### config.mk
export PLATFORM = ihp-sg13g2
export DESIGN_NAME = sound_scheduler
export DESIGN_NICKNAME = d
export VERILOG_FILES = /design/src/rtl/sound_pkg.sv /design/src/rtl/sound_fifo.sv /design/src/rtl/sound_scheduler.sv
export SDC_FILE = /design/constraint.sdc
export NUM_CORES = 1
export LEC_CHECK = 0
export BUFFER_PORTS_ARGS = -buffer_cell sg13g2_buf_2
export CORE_MARGIN = 25
export CORE_UTILIZATION = 30
export CTS_BUF_LIST = sg13g2_buf_16
export CTS_CLUSTER_SIZE = 5
export DETAILED_ROUTE_END_ITERATION = 16
export PLACE_DENSITY = 0.43
export SLEW_MARGIN = 10
export SYNTH_ARGS = -nofsm -noshare
export SYNTH_HDL_FRONTEND = slang
export SYNTH_SLANG_ARGS = --single-unit
### constraint.sdc
create_clock -name clk -period 4.2 [get_ports clk]
set_input_delay 0.63 -clock clk [delete_from_list [all_inputs] [get_ports clk]]
set_output_delay 0.63 -clock clk [all_outputs]
set_load 0.005 [all_outputs]
### src/rtl/sound_pkg.sv
`default_nettype none
// ============================================================================
//  Module      : sound_pkg
//  Description : Sound codes, per-code durations, urgency test and scheduler
//                state encoding shared by the sound scheduler files.
//  Revision    : 1.0 - initial release
// ============================================================================
package sound_pkg;

    localparam logic [2:0] SND_NONE    = 3'd0;
    localparam logic [2:0] SND_SELECT  = 3'd1;
    localparam logic [2:0] SND_MOVE    = 3'd2;
    localparam logic [2:0] SND_CAPTURE = 3'd3;
    localparam logic [2:0] SND_CHECK   = 3'd4;
    localparam logic [2:0] SND_ILLEGAL = 3'd5;
    localparam logic [2:0] SND_WIN     = 3'd6;
    localparam logic [2:0] SND_MENU    = 3'd7;

    typedef enum logic [1:0] {
        ST_IDLE = 2'd0,
        ST_PLAY = 2'd1,
        ST_GAP  = 2'd2
    } state_t;

    // Length of each sound in milliseconds
    function automatic int unsigned dur_ms(input logic [2:0] code);
        case (code)
            SND_SELECT:  dur_ms = 60;
            SND_MOVE:    dur_ms = 120;
            SND_CAPTURE: dur_ms = 200;
            SND_CHECK:   dur_ms = 300;
            SND_ILLEGAL: dur_ms = 80;
            SND_WIN:     dur_ms = 1000;
            SND_MENU:    dur_ms = 60;
            default:     dur_ms = 0;
        endcase
    endfunction

    // Urgent codes cut off the current sound and discard the backlog
    function automatic logic is_urgent(input logic [2:0] code);
        return (code == SND_CHECK) || (code == SND_WIN);
    endfunction

endpackage
`default_nettype wire

### src/rtl/sound_fifo.sv
`default_nettype none
// ============================================================================
//  Module      : sound_fifo
//  Description : Small synchronous FIFO of sound codes. 'clr' empties it;
//                'load' empties it and leaves din as the single entry.
//  Revision    : 1.0 - initial release
// ============================================================================
module sound_fifo #(
    parameter int WIDTH = 3,
    parameter int DEPTH = 4
) (
    input  logic                       clk,
    input  logic                       rstn,
    input  logic                       clr,
    input  logic                       load,
    input  logic                       push,
    input  logic                       pop,
    input  logic [WIDTH-1:0]           din,
    output logic [WIDTH-1:0]           dout,
    output logic [$clog2(DEPTH+1)-1:0] count,
    output logic                       full,
    output logic                       empty
);
    import sound_pkg::*;

    localparam int c_PTR_W = $clog2(DEPTH);
    localparam int c_CNT_W = $clog2(DEPTH + 1);

    logic [WIDTH-1:0]   r_mem [DEPTH];
    logic [c_PTR_W-1:0] r_rd;
    logic [c_PTR_W-1:0] r_wr;
    logic [c_CNT_W-1:0] r_count;

    logic w_push_ok;
    logic w_pop_ok;
    logic w_load_ok;

    assign full      = (r_count == c_CNT_W'(DEPTH));
    assign empty     = (r_count == '0);
    assign count     = r_count;
    assign dout      = r_mem[r_rd];
    assign w_push_ok = push && !full;
    assign w_pop_ok  = pop && !empty;
    assign w_load_ok = load && !clr;

    // Pointer/count/storage update; clear (or clear-and-load) overrides push/pop
    always_ff @(posedge clk or negedge rstn) begin
        if (!rstn) begin
            r_rd    <= '0;
            r_wr    <= '0;
            r_count <= '0;
            for (int i = 0; i < DEPTH; i++) begin
                r_mem[i] <= '0;
            end
        end else if (clr || load) begin
            r_rd    <= '0;
            r_wr    <= w_load_ok ? c_PTR_W'(1) : '0;
            r_count <= w_load_ok ? c_CNT_W'(1) : '0;
            if (w_load_ok) begin
                r_mem[0] <= din;
            end
        end else begin
            if (w_push_ok) begin
                r_mem[r_wr] <= din;
                r_wr        <= r_wr + c_PTR_W'(1);
            end
            if (w_pop_ok) begin
                r_rd <= r_rd + c_PTR_W'(1);
            end
            if (w_push_ok && !w_pop_ok) begin
                r_count <= r_count + c_CNT_W'(1);
            end else if (w_pop_ok && !w_push_ok) begin
                r_count <= r_count - c_CNT_W'(1);
            end
        end
    end

endmodule
`default_nettype wire

### src/rtl/sound_scheduler.sv
`default_nettype none
// ============================================================================
//  Module      : sound_scheduler
//  Description : Queues one-shot sound requests and plays them one at a time
//                on the shared tone player, each for its fixed duration and
//                followed by a silent gap. Urgent codes preempt.
//  Revision    : 1.0 - initial release
// ============================================================================
module sound_scheduler #(
    parameter int TICK_DIV   = 100000,
    parameter int FIFO_DEPTH = 4,
    parameter int GAP_MS     = 20
) (
    input  logic       clk,
    input  logic       rstn,
    input  logic       req_valid,
    input  logic [2:0] req_code,
    input  logic       flush,
    input  logic       mute,
    output logic       play_sound,
    output logic [2:0] tone_code,
    output logic       busy,
    output logic       dropped,
    output logic [2:0] fifo_count
);
    import sound_pkg::*;

    localparam int c_TIMER_W = $clog2(1000 * TICK_DIV);
    localparam int c_CNT_W   = $clog2(FIFO_DEPTH + 1);
    localparam logic [c_TIMER_W-1:0] c_GAP_LOAD = c_TIMER_W'(GAP_MS * TICK_DIV - 1);

    state_t               r_state;
    logic [c_TIMER_W-1:0] r_timer;
    logic                 r_play;
    logic [2:0]           r_tone;
    logic                 r_dropped;

    logic [2:0]           w_head;
    logic [c_CNT_W-1:0]   w_count;
    logic                 w_full;
    logic                 w_empty;
    logic                 w_accept;
    logic                 w_cur_urgent;
    logic                 w_preempt;
    logic                 w_normal;
    logic                 w_push;
    logic                 w_drop;
    logic                 w_pop;

    // Request classification: flush swallows any simultaneous request
    assign w_accept     = req_valid && (req_code != SND_NONE) && !flush;
    assign w_cur_urgent = (r_state == ST_PLAY) && is_urgent(r_tone);
    assign w_preempt    = w_accept && is_urgent(req_code) && !w_cur_urgent;
    assign w_normal     = w_accept && !w_preempt;
    assign w_push       = w_normal && !w_full;
    assign w_drop       = w_normal && w_full;
    // An urgent load in IDLE replaces the head, so hold off the pop that cycle
    assign w_pop        = (r_state == ST_IDLE) && !w_empty && !flush && !w_preempt;

    sound_fifo #(
        .WIDTH (3),
        .DEPTH (FIFO_DEPTH)
    ) u_fifo (
        .clk   (clk),
        .rstn  (rstn),
        .clr   (flush),
        .load  (w_preempt),
        .push  (w_push),
        .pop   (w_pop),
        .din   (req_code),
        .dout  (w_head),
        .count (w_count),
        .full  (w_full),
        .empty (w_empty)
    );

    assign play_sound = r_play & ~mute;
    assign tone_code  = r_tone;
    assign dropped    = r_dropped;
    assign fifo_count = 3'(w_count);
    assign busy       = (r_state != ST_IDLE) || (w_count != '0);

    // Playback sequencer: IDLE pops, PLAY times the sound, GAP times the silence
    always_ff @(posedge clk or negedge rstn) begin
        if (!rstn) begin
            r_state   <= ST_IDLE;
            r_timer   <= '0;
            r_play    <= 1'b0;
            r_tone    <= SND_NONE;
            r_dropped <= 1'b0;
        end else begin
            r_dropped <= w_drop;
            if (flush) begin
                r_state <= ST_IDLE;
                r_timer <= '0;
                r_play  <= 1'b0;
                r_tone  <= SND_NONE;
            end else begin
                case (r_state)
                    ST_IDLE: begin
                        if (w_pop) begin
                            r_state <= ST_PLAY;
                            r_play  <= 1'b1;
                            r_tone  <= w_head;
                            r_timer <= c_TIMER_W'(dur_ms(w_head) * TICK_DIV - 1);
                        end
                    end
                    ST_PLAY: begin
                        if (w_preempt || (r_timer == '0)) begin
                            r_state <= ST_GAP;
                            r_play  <= 1'b0;
                            r_timer <= c_GAP_LOAD;
                        end else begin
                            r_timer <= r_timer - c_TIMER_W'(1);
                        end
                    end
                    ST_GAP: begin
                        if (r_timer == '0) begin
                            r_state <= ST_IDLE;
                        end else begin
                            r_timer <= r_timer - c_TIMER_W'(1);
                        end
                    end
                    default: begin
                        r_state <= ST_IDLE;
                        r_play  <= 1'b0;
                    end
                endcase
            end
        end
    end

endmodule
`default_nettype wire

======== Word-level counts from Yosys, hierarchy flattened ========
Index checks and enable logic that the tools add are counted.
storage, ports and cells
  logic and storage cells ................. 134
  bits of input ports ..................... 8
  output and inout port bits .............. 9
  flip-flop bits (word level) ............. 53
operators by class
  multipliers ............................. 1
  multiplexer cells ....................... 39
  $lt $le $gt $ge ......................... 3
  equal/unequal tests ..................... 20
  bitwise operators ....................... 5
  add/sub/neg operators ................... 6
  reductions and logical operators ........ 48
operators by type and width
  cell                                                                      count
  27-bit 2-to-1 mux                                                         4
  32-bit 2-to-1 mux                                                         3
  27-bit one-hot mux with 3 select lines                                    1
  10-bit one-hot mux with 6 select lines                                    1
  27-bit by 1-bit subtractor with 27-bit output (second input constant)     2
  3-bit 2-to-1 mux                                                          11
  32-bit by 12-bit multiplier with 22-bit output (second input constant)    1
  3-bit equality test (second input constant)                               9
  27-bit zero test                                                          1
  1-bit logical AND                                                         17
  2-bit 2-to-1 mux                                                          8
  12-bit bitwise mux                                                        1
  12-bit 2-to-1 mux                                                         1
  2-bit nonzero test                                                        5
  3-bit AND reduction                                                       3
  3-bit nonzero test                                                        3
  1-bit zero test                                                           7
  3-bit binary-select mux with 2-bit select                                 1
  3-bit demux with 2-bit select                                             1
  3-bit by 2-bit equality test with 1-bit output (second input constant)    2
  3-bit greater-or-equal comparator (second input constant)                 2
  3-bit by 2-bit inequality test with 1-bit output (second input constant)  2
  3-bit inequality test (second input constant)                             2
  2-bit NOT with 3-bit output                                               2
  20 further kinds                                                          32

======== Longest topological paths before layout ========
Gate-level depths: netlist (run 1).
  word-level depth ........................ 15
  depth in mapped cells ................... 10
  depth with buffers taken out ............ 7

======== Cells and area by module ========
Synthesis (run 1) repeated with hierarchy kept, for this count alone.
unflattened totals
  cells, all modules ...................... 421
  area total of the unflattened synthesis .. 6259.3 um2
modules (own cells, without submodules)
  module           instances  cells each  seq. area each (um2)  area each (um2)
  sound_scheduler  1          332         1665.6                4444.9
  sound_fifo       1          89          930.8                 1814.4

======== Least setup slack after synthesis (run 1) ========
Ideal clock, no wire load.
  path type ............................... input-to-reg
  start ................................... input port req_code[2]
  end ..................................... register u_fifo.r_mem[6] in the netlist's numbering
  stages .................................. 7
  buffers on the path ..................... 1
  library setup time ...................... 122 ps
  data required time ...................... 4078 ps
  arrival ................................. 1478 ps
  setup slack ............................. 2601 ps
  cells stage by stage .................... inv_1 -> nor3_1 -> nor3_1 -> nand3b_1 -> buf_1 -> nor3_1 -> mux2_1
on the way
  word-level cells in the longest chain between the ends .. 10
ends and longest elaborated chain
  item                             line                   text
  start: declaration               sound_scheduler.sv:17  input logic [2:0] req_code,
  3-bit nonzero test               sound_scheduler.sv:51  assign w_accept = req_valid && (req_code != SND_NONE) && !flush;
  1-bit logical AND (2 in series)  sound_scheduler.sv:51
  1-bit logical AND (2 in series)  sound_scheduler.sv:53  assign w_preempt = w_accept && is_urgent(req_code) && !w_cur_urgent;
  1-bit zero test                  sound_scheduler.sv:54  assign w_normal = w_accept && !w_preempt;
  1-bit logical AND                sound_scheduler.sv:54
  1-bit logical AND                sound_scheduler.sv:55  assign w_push = w_normal && !w_full;
  1-bit logical AND                sound_fifo.sv:42       assign w_push_ok = push && !full;
  2-bit AND reduction (no line) *  n/a
  end signal: indexed assignment   sound_fifo.sv:64       r_mem[r_wr] <= din;
  end: declaration                 sound_fifo.sv:29       logic [WIDTH-1:0] r_mem [DEPTH];
Every way passes the cells marked *; elsewhere a longest branch is shown, timed or not.
A chain may end at the register's enable or synchronous reset.

======== Worst setup path after layout (run 1) ========
  start ................................... register r_timer[7]
  end ..................................... register r_timer[13]
on the way
  word-level cells in the longest chain between the ends .. 5
ends and longest elaborated chain
  item                                                                                                   line                    text
  start: declaration                                                                                     sound_scheduler.sv:33   logic [c_TIMER_W-1:0] r_timer;
  start signal: assignment                                                                               sound_scheduler.sv:105  r_timer <= c_TIMER_W'(dur_ms(w_head) * TICK_DIV - 1);
  start signal: assignment                                                                               sound_scheduler.sv:112  r_timer <= c_GAP_LOAD;
  start signal: assignment                                                                               sound_scheduler.sv:114  r_timer <= r_timer - c_TIMER_W'(1);
  parallel branches: the longest is 5 deep, another holds 27-bit by 1-bit subtractor with 27-bit output  n/a
Several ways; the timed one is not identified. The select of a mux whose other input is x is not followed.

==> run metrics, run 1 <==
CTS buffer count=9; Critical Path AT=2080 ps; vias per cell=6.74; XOR/XNOR share of the synthesized area=2.82%; status=completed; final WL=11400 um; Synth Flop Type=dfrbpq_1; 1st-iter DRT viols=175; Port Buffers=16; dpl hpwl=8650 um; area delta synth->final=10.4%; Post-CTS Hold Fix Bufs=0; maximum clock frequency=490 MHz; ANT nets after route=0; Vias=2662; Slew Viols, Final=0; CTS root buf=buf_16; # DRC=0; first-pass GRT wire length=18500 um; cell area after synthesis=5660 um^2; WL/cell=28.9 um; WP buf/inv=3; Hold Path Class=flip-flop to flip-flop; sequential fraction of the synthesis area=45.9%; routability cong.=0.447; # diodes=0; final hold violation count=0; max-fanout violation count=0; YS warnings=1; share of layout cells above drive strength 1=6.58%; CP required=4240 ps; Tot GR Track Use=4.50%; Max Buffers Root-to-Sink=2; initial antenna violation count=0; cell row count=35; initial core utilization=31.3%; crit start category=flip-flop; Clock Skews=4.23 ps; Critical Path End Type=flip-flop; GR Layer Usage Metal4=0%; clock period minus worst slack=2040 ps; CTS clock-pin slew for the worst setup and hold paths=30 ps; Syn Nets=368; Metal3 GRT Util=7.26%; Die Area=35100 um^2; post-CTS sizing=0; Avg Inst Size Synth=15.7 um^2; main combinational cell family by area after synthesis=simple AND/OR/NAND/NOR gates; setup TNS=0 ps; mux share of post-synthesis cell area=6.51%; slowest cell on the critical path=nor4_1; RSZ-0062 raised after global routing=false; Final setup viols=0; die height=187 um; Num Clock Sinks=53; post-synthesis compound-gate area fraction=17.2%; Tapcell Cnt=0; Maximum Capacitance Violations=0; chip width=187 um; Tightest Pin Transition=374 ps; Largest stage delay, worst path=280 ps; leak pwr=0.767 uW; # Post-CTS Setup Buffers=0; critical path class=flip-flop to flip-flop; worst skew pair latency=160 ps; synthesized instance count=360; commonest non-fill, non-tap cells in the layout=53 x dfrbpq_1, 44 x nor2_1, 41 x o21ai_1, 30 x nand2_1, 29 x buf_1; TritonRoute pass-1 iters=4; Yosys cell types=30; Core ar.=18100 um^2; nets@finish=402; CP max FO=7; vias in the first global route=2819; crit-path leading delay family=simple AND/OR/NAND/NOR gates; Relative slew margins=85.1%; Max VDD drop=3.33 mV; grt ovf=0; fraction of the mapped netlist area in simple logic gates=23.3%; busiest layer in global routing=Metal2; Global Route Metal2 Usage=11.2%; # IOs=17; Pwr Density=292 nW/um^2; fin crit share=48.5%; CTS tree=built; H-tree depth=3; critical path, cell by cell=nor4_1 > nand4_1 > or3_1 > a21o_1 > buf_1 > buf_1 > buf_1 > o21ai_1 > a22oi_1 > nor2_1; most common cell after layout, fill and taps aside=dfrbpq_1; most used cell, CP=buf_1; largest net degree at the start of global routing=9; Final Util=34.5%; synthesis-stage register bit count=53
[metrics by stage]
step	instances	worst slack, ps	total power, uW	instance area, um^2	hold slack, ps
floorplan	360	2600	1240	5660	271
global placement	383	2070	1370	5830	293
detailed placement	383	2030	1360	5830	293
CTS	395	2150	1840	6250	299
global route	395	1950	1930	6250	324
finish	395	2160	1830	6250	293
[logic make-up (layout without fill, tap and decap cells)]
family          count (synthesis)  in the layout
xor+xnor                       11             11
flops                          53             53
mux                            17             17
buf+inv                        32             67
compound gates                 96             96
simple gates                  151            151
[sequential cells by signal (all words and copies together) (netlist names)]
signal        cells
dropped           1
r_play            1
r_state           2
r_timer          27
tone_code         3
u_fifo.count      3
u_fifo.r_mem     12
u_fifo.r_rd       2
u_fifo.r_wr       2
[worst min-delay path, cell delays in order (launching register included)]
cell and delay, ps:
dfrbpq_1 180, nand2_1 40, o21ai_1 40
[routing by layer]
| layer | part of all wire, % | vias to the layer above | wire length (um) |
|---|---|---|---|
| Metal5 | 0 | - | 0 |
| Metal4 | 1.8 | 0 | 202 |
| Metal3 | 46 | 40 | 5230 |
| Metal2 | 52 | 1228 | 6000 |
| Metal1 | - | 1394 | - |
[Yosys cell counts, types with 6 or more instances]
library cell | number | area (um^2)
dfrbpq_1 | 53 | 2600
nor2_1 | 44 | 319
o21ai_1 | 41 | 372
nand2_1 | 30 | 218
a21oi_1 | 24 | 218
nor3_1 | 16 | 145
nor2b_1 | 15 | 136
mux2_1 | 14 | 254
a21o_1 | 13 | 165
buf_1 | 12 | 87.1
nand2b_1 | 12 | 109
a22oi_1 | 11 | 119
inv_1 | 10 | 54.4
buf_2 | 8 | 72.6
xnor2_1 | 7 | 102
a221oi_1 | 6 | 87.1
nand3_1 | 6 | 54.4
nor4_1 | 6 | 65.3
[path summary, 6_finish.rpt]
| path | start | endpoint | slack, ps | depth (start not counted) |
|---|---|---|---|---|
| max reg2reg | r_timer[7]$_DFFE_PN0P_ | r_timer[13]$_DFFE_PN0P_ | 2160 | 10 |
| min reg2reg | r_timer[2]$_DFFE_PN0P_ | r_timer[2]$_DFFE_PN0P_ | 290 | 2 |
| min | r_timer[2]$_DFFE_PN0P_ | r_timer[2]$_DFFE_PN0P_ | 290 | 2 |
| min in group asynchronous | rstn | u_fifo.count[1]$_DFFE_PN0P_ | 700 | 1 |
| max in group asynchronous | rstn | tone_code[0]$_DFFE_PN0P_ | 2710 | 4 |
| max | r_timer[7]$_DFFE_PN0P_ | r_timer[13]$_DFFE_PN0P_ | 2160 | 10 |
[layout make-up]
| cell class | instances | area [um^2] |
|---|---|---|
| Fill cell | 1191 | 11800 |
| Multi-Input combinational cell | 275 | 2820 |
| Sequential cell | 53 | 2600 |
| Clock buffer | 9 | 408 |
| Timing Repair Buffer | 45 | 356 |
| Inverter | 10 | 54.4 |
| Clock inverter | 3 | 16.3 |
[power by group]
part	switching [uW]	internal (uW)
sequential	61.1	841
clock	156	314
combinational	266	188
total	483	1340
No activity file was read; power rests on OpenSTA's default activity.
==> run 2, diff against run 1 <==
- PLACE_DENSITY: 0.43 -> 0.45
- clock period: 4.2 -> 1.7 ns (I/O delays scaled with it)
==> run 2 against run 1 <==
- clock power is 140% higher
- worst hold slack better by 2.0 ps
- worst setup slack worse by 2100 ps
- die area stayed put
- sequential cell count stayed put
- via count is 4.5% higher
==> run metrics, run 2 (synthesis gave the netlist of run 1 again) <==
crit-path leading delay family=simple AND/OR/NAND/NOR gates; Largest register FFs=27 (unchanged); register area=2600 um^2 (unchanged); max-fanout violation count=0 (unchanged); area delta synth->final=16.3%; CP max FO=6 (-1); Metal2 wire length=6060 um (+1.0%); R2R depth=8 (-2); total power=4660 uW (+160%); TritonRoute pass-1 iters=4 (unchanged); Vias=2782 (+4.5%); Num Clock Sinks=53 (unchanged); routability cong.=0.447 (about the same); slowest cell on the critical path=or3_2; final WL=11500 um (+0.80%); critical path class=flip-flop to flip-flop; grt ovf=0 (unchanged); critical path, cell by cell=or4_1 > or4_1 > or3_2 > a21oi_2 > buf_1 > nor2_1 > a21o_1 > a21oi_1; leak pwr=0.752 uW (-2.0%); initial core utilization=31.3% (unchanged); # diodes=0 (unchanged); WP buf/inv=1 (-2); CTS root buf=buf_16; Critical Path End Type=flip-flop; final hold violation count=0 (unchanged); H-tree depth=3 (unchanged); first-pass GRT wire length=18600 um (+0.70%); WL/cell=26.9 um (-7.0%); CTS buffer count=9 (unchanged); largest net degree at the start of global routing=9 (unchanged); share of layout cells above drive strength 1=11.2% (+4.6 points); Hold Path Class=input port to flip-flop; # DRC=0 (unchanged); Critical Path Sink=r_timer[15]$_DFFE_PN0P_; Pwr Density=708 nW/um^2 (+140%); worst skew pair latency=160 ps (about the same); # IOs=17 (unchanged); fin crit share=94.6% (+46 points); vias in the first global route=2954 (+4.8%); vias per cell=6.50 (-3.5%); sequential power share=47.6% (-1.8 points); CP required=1740 ps (-2500 ps); Finished Layout Cells=428 (+8.4%); Psw=1250 uW (+160%); Relative slew margins=87.1% (+2.0 points); CTS tree=built; clock power share=24.7% (-1.0 points); Fillers=1159 (-2.7%); slack of the worst reg-to-reg path=90 ps (-2070 ps); 1st-iter DRT viols=132 (-25%); Post-CTS Hold Fix Bufs=0 (unchanged); Port Buffers=16 (unchanged); nets@finish=435 (+8.2%); status=completed; Worst R2R Start=r_timer[3]$_DFFE_PN0P_; FF-to-FF End=r_timer[15]$_DFFE_PN0P_; most used cell, CP=or4_1; Most flops, register=r_timer; Die Area=35100 um^2 (unchanged); Tot GR Track Use=4.48% (-0.025 points); Maximum Capacitance Violations=0 (unchanged); ANT nets after route=0 (unchanged); Tapcell Cnt=0 (unchanged); Final setup viols=0 (unchanged); clock period minus worst slack=1610 ps (-431 ps); Sw Share=26.7% (+0.27 points); Critical Path AT=1640 ps (-440 ps); wire length on Metal3=5180 um (-1.1%); Slew Viols, Final=0 (unchanged); Critical Path Start=r_timer[3]$_DFFE_PN0P_; crit start category=flip-flop; cell row count=35 (unchanged); CTS clock-pin slew for the worst setup and hold paths=20 ps (about the same); Multi-input gate area=2860 um^2 (+1.5%); Internal Pwr Total=3420 uW (+150%); Placed Cells=414 (+8.1%); Crit path depth=8 (-2); dpl hpwl=8960 um (+3.6%); most common cell after layout, fill and taps aside=dfrbpq_1; RSZ-0062 raised after global routing=true; worst hold margin=295 ps (+1.98 ps); Clock Skews=2.52 ps (-1.71 ps); Metal4 wire len=288 um (+43%); chip width=187 um (unchanged); commonest non-fill, non-tap cells in the layout=53 x dfrbpq_1, 48 x buf_1, 43 x nor2_1, 41 x o21ai_1, 30 x nand2_1; Tightest Pin Transition=325 ps (-49.8 ps); initial antenna violation count=0 (unchanged); Core ar.=18100 um^2 (unchanged); Comb power frac=27.7% (+2.8 points); Largest regs=r_timer (27), u_fifo.r_mem (12); maximum clock frequency=622 MHz (+27%); die height=187 um (unchanged); Max VDD drop=6.54 mV (+96%); Largest stage delay, worst path=250 ps (-30 ps); Max Buffers Root-to-Sink=2 (unchanged); setup TNS=0 ps (unchanged)
run 2: cell types whose count changed in the layout (fill, tap and decap cells not counted), moves of 2 or more:
cell / change
nor4_2: +2
a21o_1: -2
nor4_1: -2
buf_2: +10
a21o_2: +2
buf_1: +19
buf_4: +4
run 2: worst min path at each step:
| stage | slack (ps) | endpoint | startpoint | cells after the start |
|---|---|---|---|---|
| after global placement | 290 | tone_code[1]$_DFFE_PN0P_ | tone_code[1]$_DFFE_PN0P_ | 2 |
| after detailed placement | 290 | r_timer[2]$_DFFE_PN0P_ | r_timer[2]$_DFFE_PN0P_ | 2 |
| after global routing | 300 | r_timer[8]$_DFFE_PN0P_ | flush | 2 |
| final | 300 | r_timer[9]$_DFFE_PN0P_ | flush | 2 |
| after floorplan | 270 | r_timer[2]$_DFFE_PN0P_ | r_timer[2]$_DFFE_PN0P_ | 2 |
| after CTS | 290 | r_timer[8]$_DFFE_PN0P_ | flush | 2 |
run 2: area by class of cell:
| type | count | share of cell area [%] |
|---|---|---|
| timing repair buffer | 78 | 9.76 |
| clock inverter | 3 | 0.248 |
| inverter | 10 | 0.827 |
| multi-input combinational | 275 | 43.5 |
| sequential | 53 | 39.4 |
| clock buffer | 9 | 6.20 |
run 2: worst register-to-register path: cells and delay by family (launching register included):
family	cells	stage delay, ps
simple gates	4	790
compound gates	3	330
flops	1	180
buf+inv	1	180
run 2: layer usage:
metal / vias to the layer above / global-route usage (%) / part of all wire [%]
Metal1: 1454 / - / -
Metal2: 1289 / 11.0 / 53
Metal3: 37 / 7.33 / 45
Metal4: 2 / 0 / 2.5
Metal5: - / 0 / 0.0087
run 2: power by group through the flow:
stage,sequential (uW),combinational [uW],clock (uW)
floorplan,2190,865,0
global placement,2230,1270,0
detailed placement,2220,1250,0
CTS,2210,1260,1170
global route,2250,1440,1210
finish,2220,1290,1150
run 2: stage by stage:
step           setup WS (ps)  utilization, %  instance area, um^2
6_report                92.4            36.4                 6580
5_1_grt                -11.5            36.4                 6580
4_1_cts                 21.1            36.0                 6520
3_5_place_dp            46.1            33.7                 6100
3_3_place_gp            76.7            33.7                 6100
2_1_floorplan            192               -                 5660
run 2: what timing repair did:
| action | 4_1_cts | 5_1_grt |
|---|---|---|
| setup endpoints to repair | 0 | 25 |
| resized for setup | 0 | 10 |
| setup buffers | 0 | 2 |
==> run 3, diff against run 2 <==
- BUFFER_PORTS_ARGS: -buffer_cell sg13g2_buf_2 -> -buffer_cell sg13g2_buf_4
- PLACE_DENSITY: 0.45 -> 0.43
- clock period: 1.7 -> 1.6 ns (I/O delays scaled with it)
==> run 3 against run 2 <==
- die area unchanged
- via count increased by 3.0%
- register-to-register slack got worse by 50 ps
- worst setup slack got worse by 48 ps
- sequential share of layout area decreased by 2.3 points
- count of clock-buffer cells in the layout unchanged
- cell count increased by 2.8%
- sequential cell count unchanged
- critical endpoint is now r_timer[12]$_DFFE_PN0P_
- largest cell class unchanged
==> run metrics, run 3 (synthesis gave the netlist of run 1 again) <==
status=completed; Hold Crit Start=req_code[1]; Tightest Pin Transition=303 ps (-21.7 ps); crit-path leading delay family=simple AND/OR/NAND/NOR gates; max-fanout violation count=0 (unchanged); Hold Path Depth=2 (unchanged); FF-to-FF End=r_timer[12]$_DFFE_PN0P_; Final setup viols=0 (unchanged); Port Buffers=16 (unchanged); chip width=187 um (unchanged); worst skew pair latency=160 ps (about the same); CP max FO=5 (-1); vias in the first global route=3000 (+1.6%); Tot GR Track Use=4.80% (+0.32 points); Critical Path End Type=flip-flop; cell row count=35 (unchanged); fin crit share=97.2% (+2.7 points); routability cong.=0.449 (+0.45%); Pwr Density=744 nW/um^2 (+5.0%); leak pwr=0.732 uW (-2.7%); initial core utilization=31.3% (unchanged); TritonRoute pass-1 iters=4 (unchanged); wire length on Metal3=5260 um (+1.6%); # IOs=17 (unchanged); # diodes=0 (unchanged); Vias=2865 (+3.0%); Finished Layout Cells=440 (+2.8%); CTS clock-pin slew for the worst setup and hold paths=20 ps (about the same); RSZ-0062 raised after global routing=true; Metal4 wire len=415 um (+44%); Core ar.=18100 um^2 (unchanged); Max VDD drop=17.9 mV (+170%); R2R depth=9 (+1); maximum clock frequency=643 MHz (+3.3%); nets@finish=447 (+2.8%); critical path, cell by cell=or4_1 > or4_1 > or3_1 > a21o_2 > buf_8 > buf_2 > o21ai_1 > a22oi_1 > o21ai_1; Fillers=1157 (-0.17%); grt ovf=0 (unchanged); share of layout cells above drive strength 1=15.0% (+3.8 points); crit start category=flip-flop; commonest non-fill, non-tap cells in the layout=52 x dfrbpq_1, 50 x buf_1, 44 x nor2_1, 41 x o21ai_1, 27 x nand2_1; Largest regs=r_timer (27), u_fifo.r_mem (12); clock period minus worst slack=1560 ps (-52.1 ps); CTS root buf=buf_16; vias per cell=6.51 (+0.17%); largest net degree at the start of global routing=9 (unchanged); Num Clock Sinks=53 (unchanged); Metal2 wire length=6710 um (+11%); 1st-iter DRT viols=136 (+3.0%); Worst R2R Start=r_timer[2]$_DFFE_PN0P_; CTS buffer count=9 (unchanged); Largest register FFs=27 (unchanged); slowest cell on the critical path=or4_1; Largest stage delay, worst path=240 ps (about the same); die height=187 um (unchanged); most common cell after layout, fill and taps aside=dfrbpq_1; Most flops, register=r_timer; Critical Path AT=1590 ps (-50 ps); critical path class=flip-flop to flip-flop; Placed Cells=421 (+1.7%); # DRC=0 (unchanged); dpl hpwl=9500 um (+6.0%); hold endpoint=u_fifo.r_mem[1]$_DFFE_PN0P_; Hold Path Class=input port to flip-flop; worst hold margin=291 ps (-4.44 ps); Clock Skews=2.75 ps (+0.238 ps); setup TNS=0 ps (unchanged); Die Area=35100 um^2 (unchanged); area delta synth->final=23.5%; Relative slew margins=87.9% (+0.86 points); first-pass GRT wire length=19600 um (+5.1%); H-tree depth=3 (unchanged); final WL=12400 um (+7.4%); slack of the worst reg-to-reg path=40 ps (-50 ps); CTS tree=built; WL/cell=28.1 um (+4.5%); Maximum Capacitance Violations=0 (unchanged); Slew Viols, Final=0 (unchanged); CP required=1640 ps (-100 ps); Max Buffers Root-to-Sink=2 (unchanged); final hold violation count=0 (unchanged); ANT nets after route=0 (unchanged); Tapcell Cnt=0 (unchanged); WP buf/inv=2 (+1); initial antenna violation count=0 (unchanged)
run 3: cell types whose count changed in the layout (fill, tap and decap cells not counted), moves of 3 or more:
cell / previous run / this run
buf_4: 4 / 22
buf_2: 26 / 12
a21oi_1: 23 / 18
a21oi_2: 2 / 7
buf_16: 9 / 12
buf_8: 0 / 3
nand2_1: 30 / 27
nand2_2: 0 / 3
run 3: worst reg2reg max path, stage by stage, from the launching register on:
cell and delay [ps]:
dfrbpq_2 180, or4_1 220, or4_1 240, or3_1 230, a21o_2 180, buf_8 90, buf_2 90, o21ai_1 50
a22oi_1 90, o21ai_1 50
run 3: through the flow:
stage               util, %  cell area, um^2  total power, uW  setup WS [ps]
finish                 38.6             6990             5200           44.5
global route           38.6             6990             5470          -41.4
CTS                    36.9             6680             5010           25.8
detailed placement     34.5             6250             3750          -45.3
global placement       34.5             6250             3760          -56.3
floorplan                 -             5660             3250           92.2
run 3: worst max path at each step:
stage                                 start                 endpoint  slack, ps  cells past startpoint
floorplan            r_timer[0]$_DFFE_PN0P_  r_timer[25]$_DFFE_PN0P_         90                      9
global placement     r_timer[8]$_DFFE_PN0P_   r_timer[2]$_DFFE_PN0P_        -60                      9
detailed placement   r_timer[8]$_DFFE_PN0P_   r_timer[5]$_DFFE_PN0P_        -50                      9
CTS                 r_timer[15]$_DFFE_PN0P_   r_timer[5]$_DFFE_PN0P_         30                      9
global route         r_timer[0]$_DFFE_PN0P_  r_timer[23]$_DFFE_PN0P_        -40                      9
finish               r_timer[2]$_DFFE_PN0P_  r_timer[12]$_DFFE_PN0P_         40                      9
run 3: routing by layer:
layer   vias to the layer above  share of wire, %  global-route usage (%)
Metal5                        -                 0                       0
Metal4                        0               3.4                  0.0372
Metal3                       46                42                    7.56
Metal2                     1343                54                    12.1
Metal1                     1476                 -                       -
run 3: layout make-up:
| class | count | area [um^2] | share of cell area, % |
|---|---|---|---|
| repair buffers | 90 | 998 | 14.3 |
| clock buffers | 9 | 408 | 5.84 |
| multi-input cells | 275 | 2910 | 41.7 |
| clock inverters | 3 | 16.3 | 0.234 |
| inverters | 10 | 54.4 | 0.779 |
| flip-flops and latches | 53 | 2600 | 37.2 |
run 3: timing repair:
action | CTS | global route
resized for setup | 1 | 36
hold endpoints to repair | 0 | 0
setup buffers | 0 | 7
endpoints found under the setup margin | 19 | 28
pin swaps | 0 | 26
hold buffers | 0 | 0
run 3: power breakdown:
group | total (uW) | internal (uW) | switching [uW]
clock network | 1230 | 823 | 404
logic | 1620 | 776 | 840
registers | 2360 | 2210 | 147
total | 5200 | 3810 | 1390
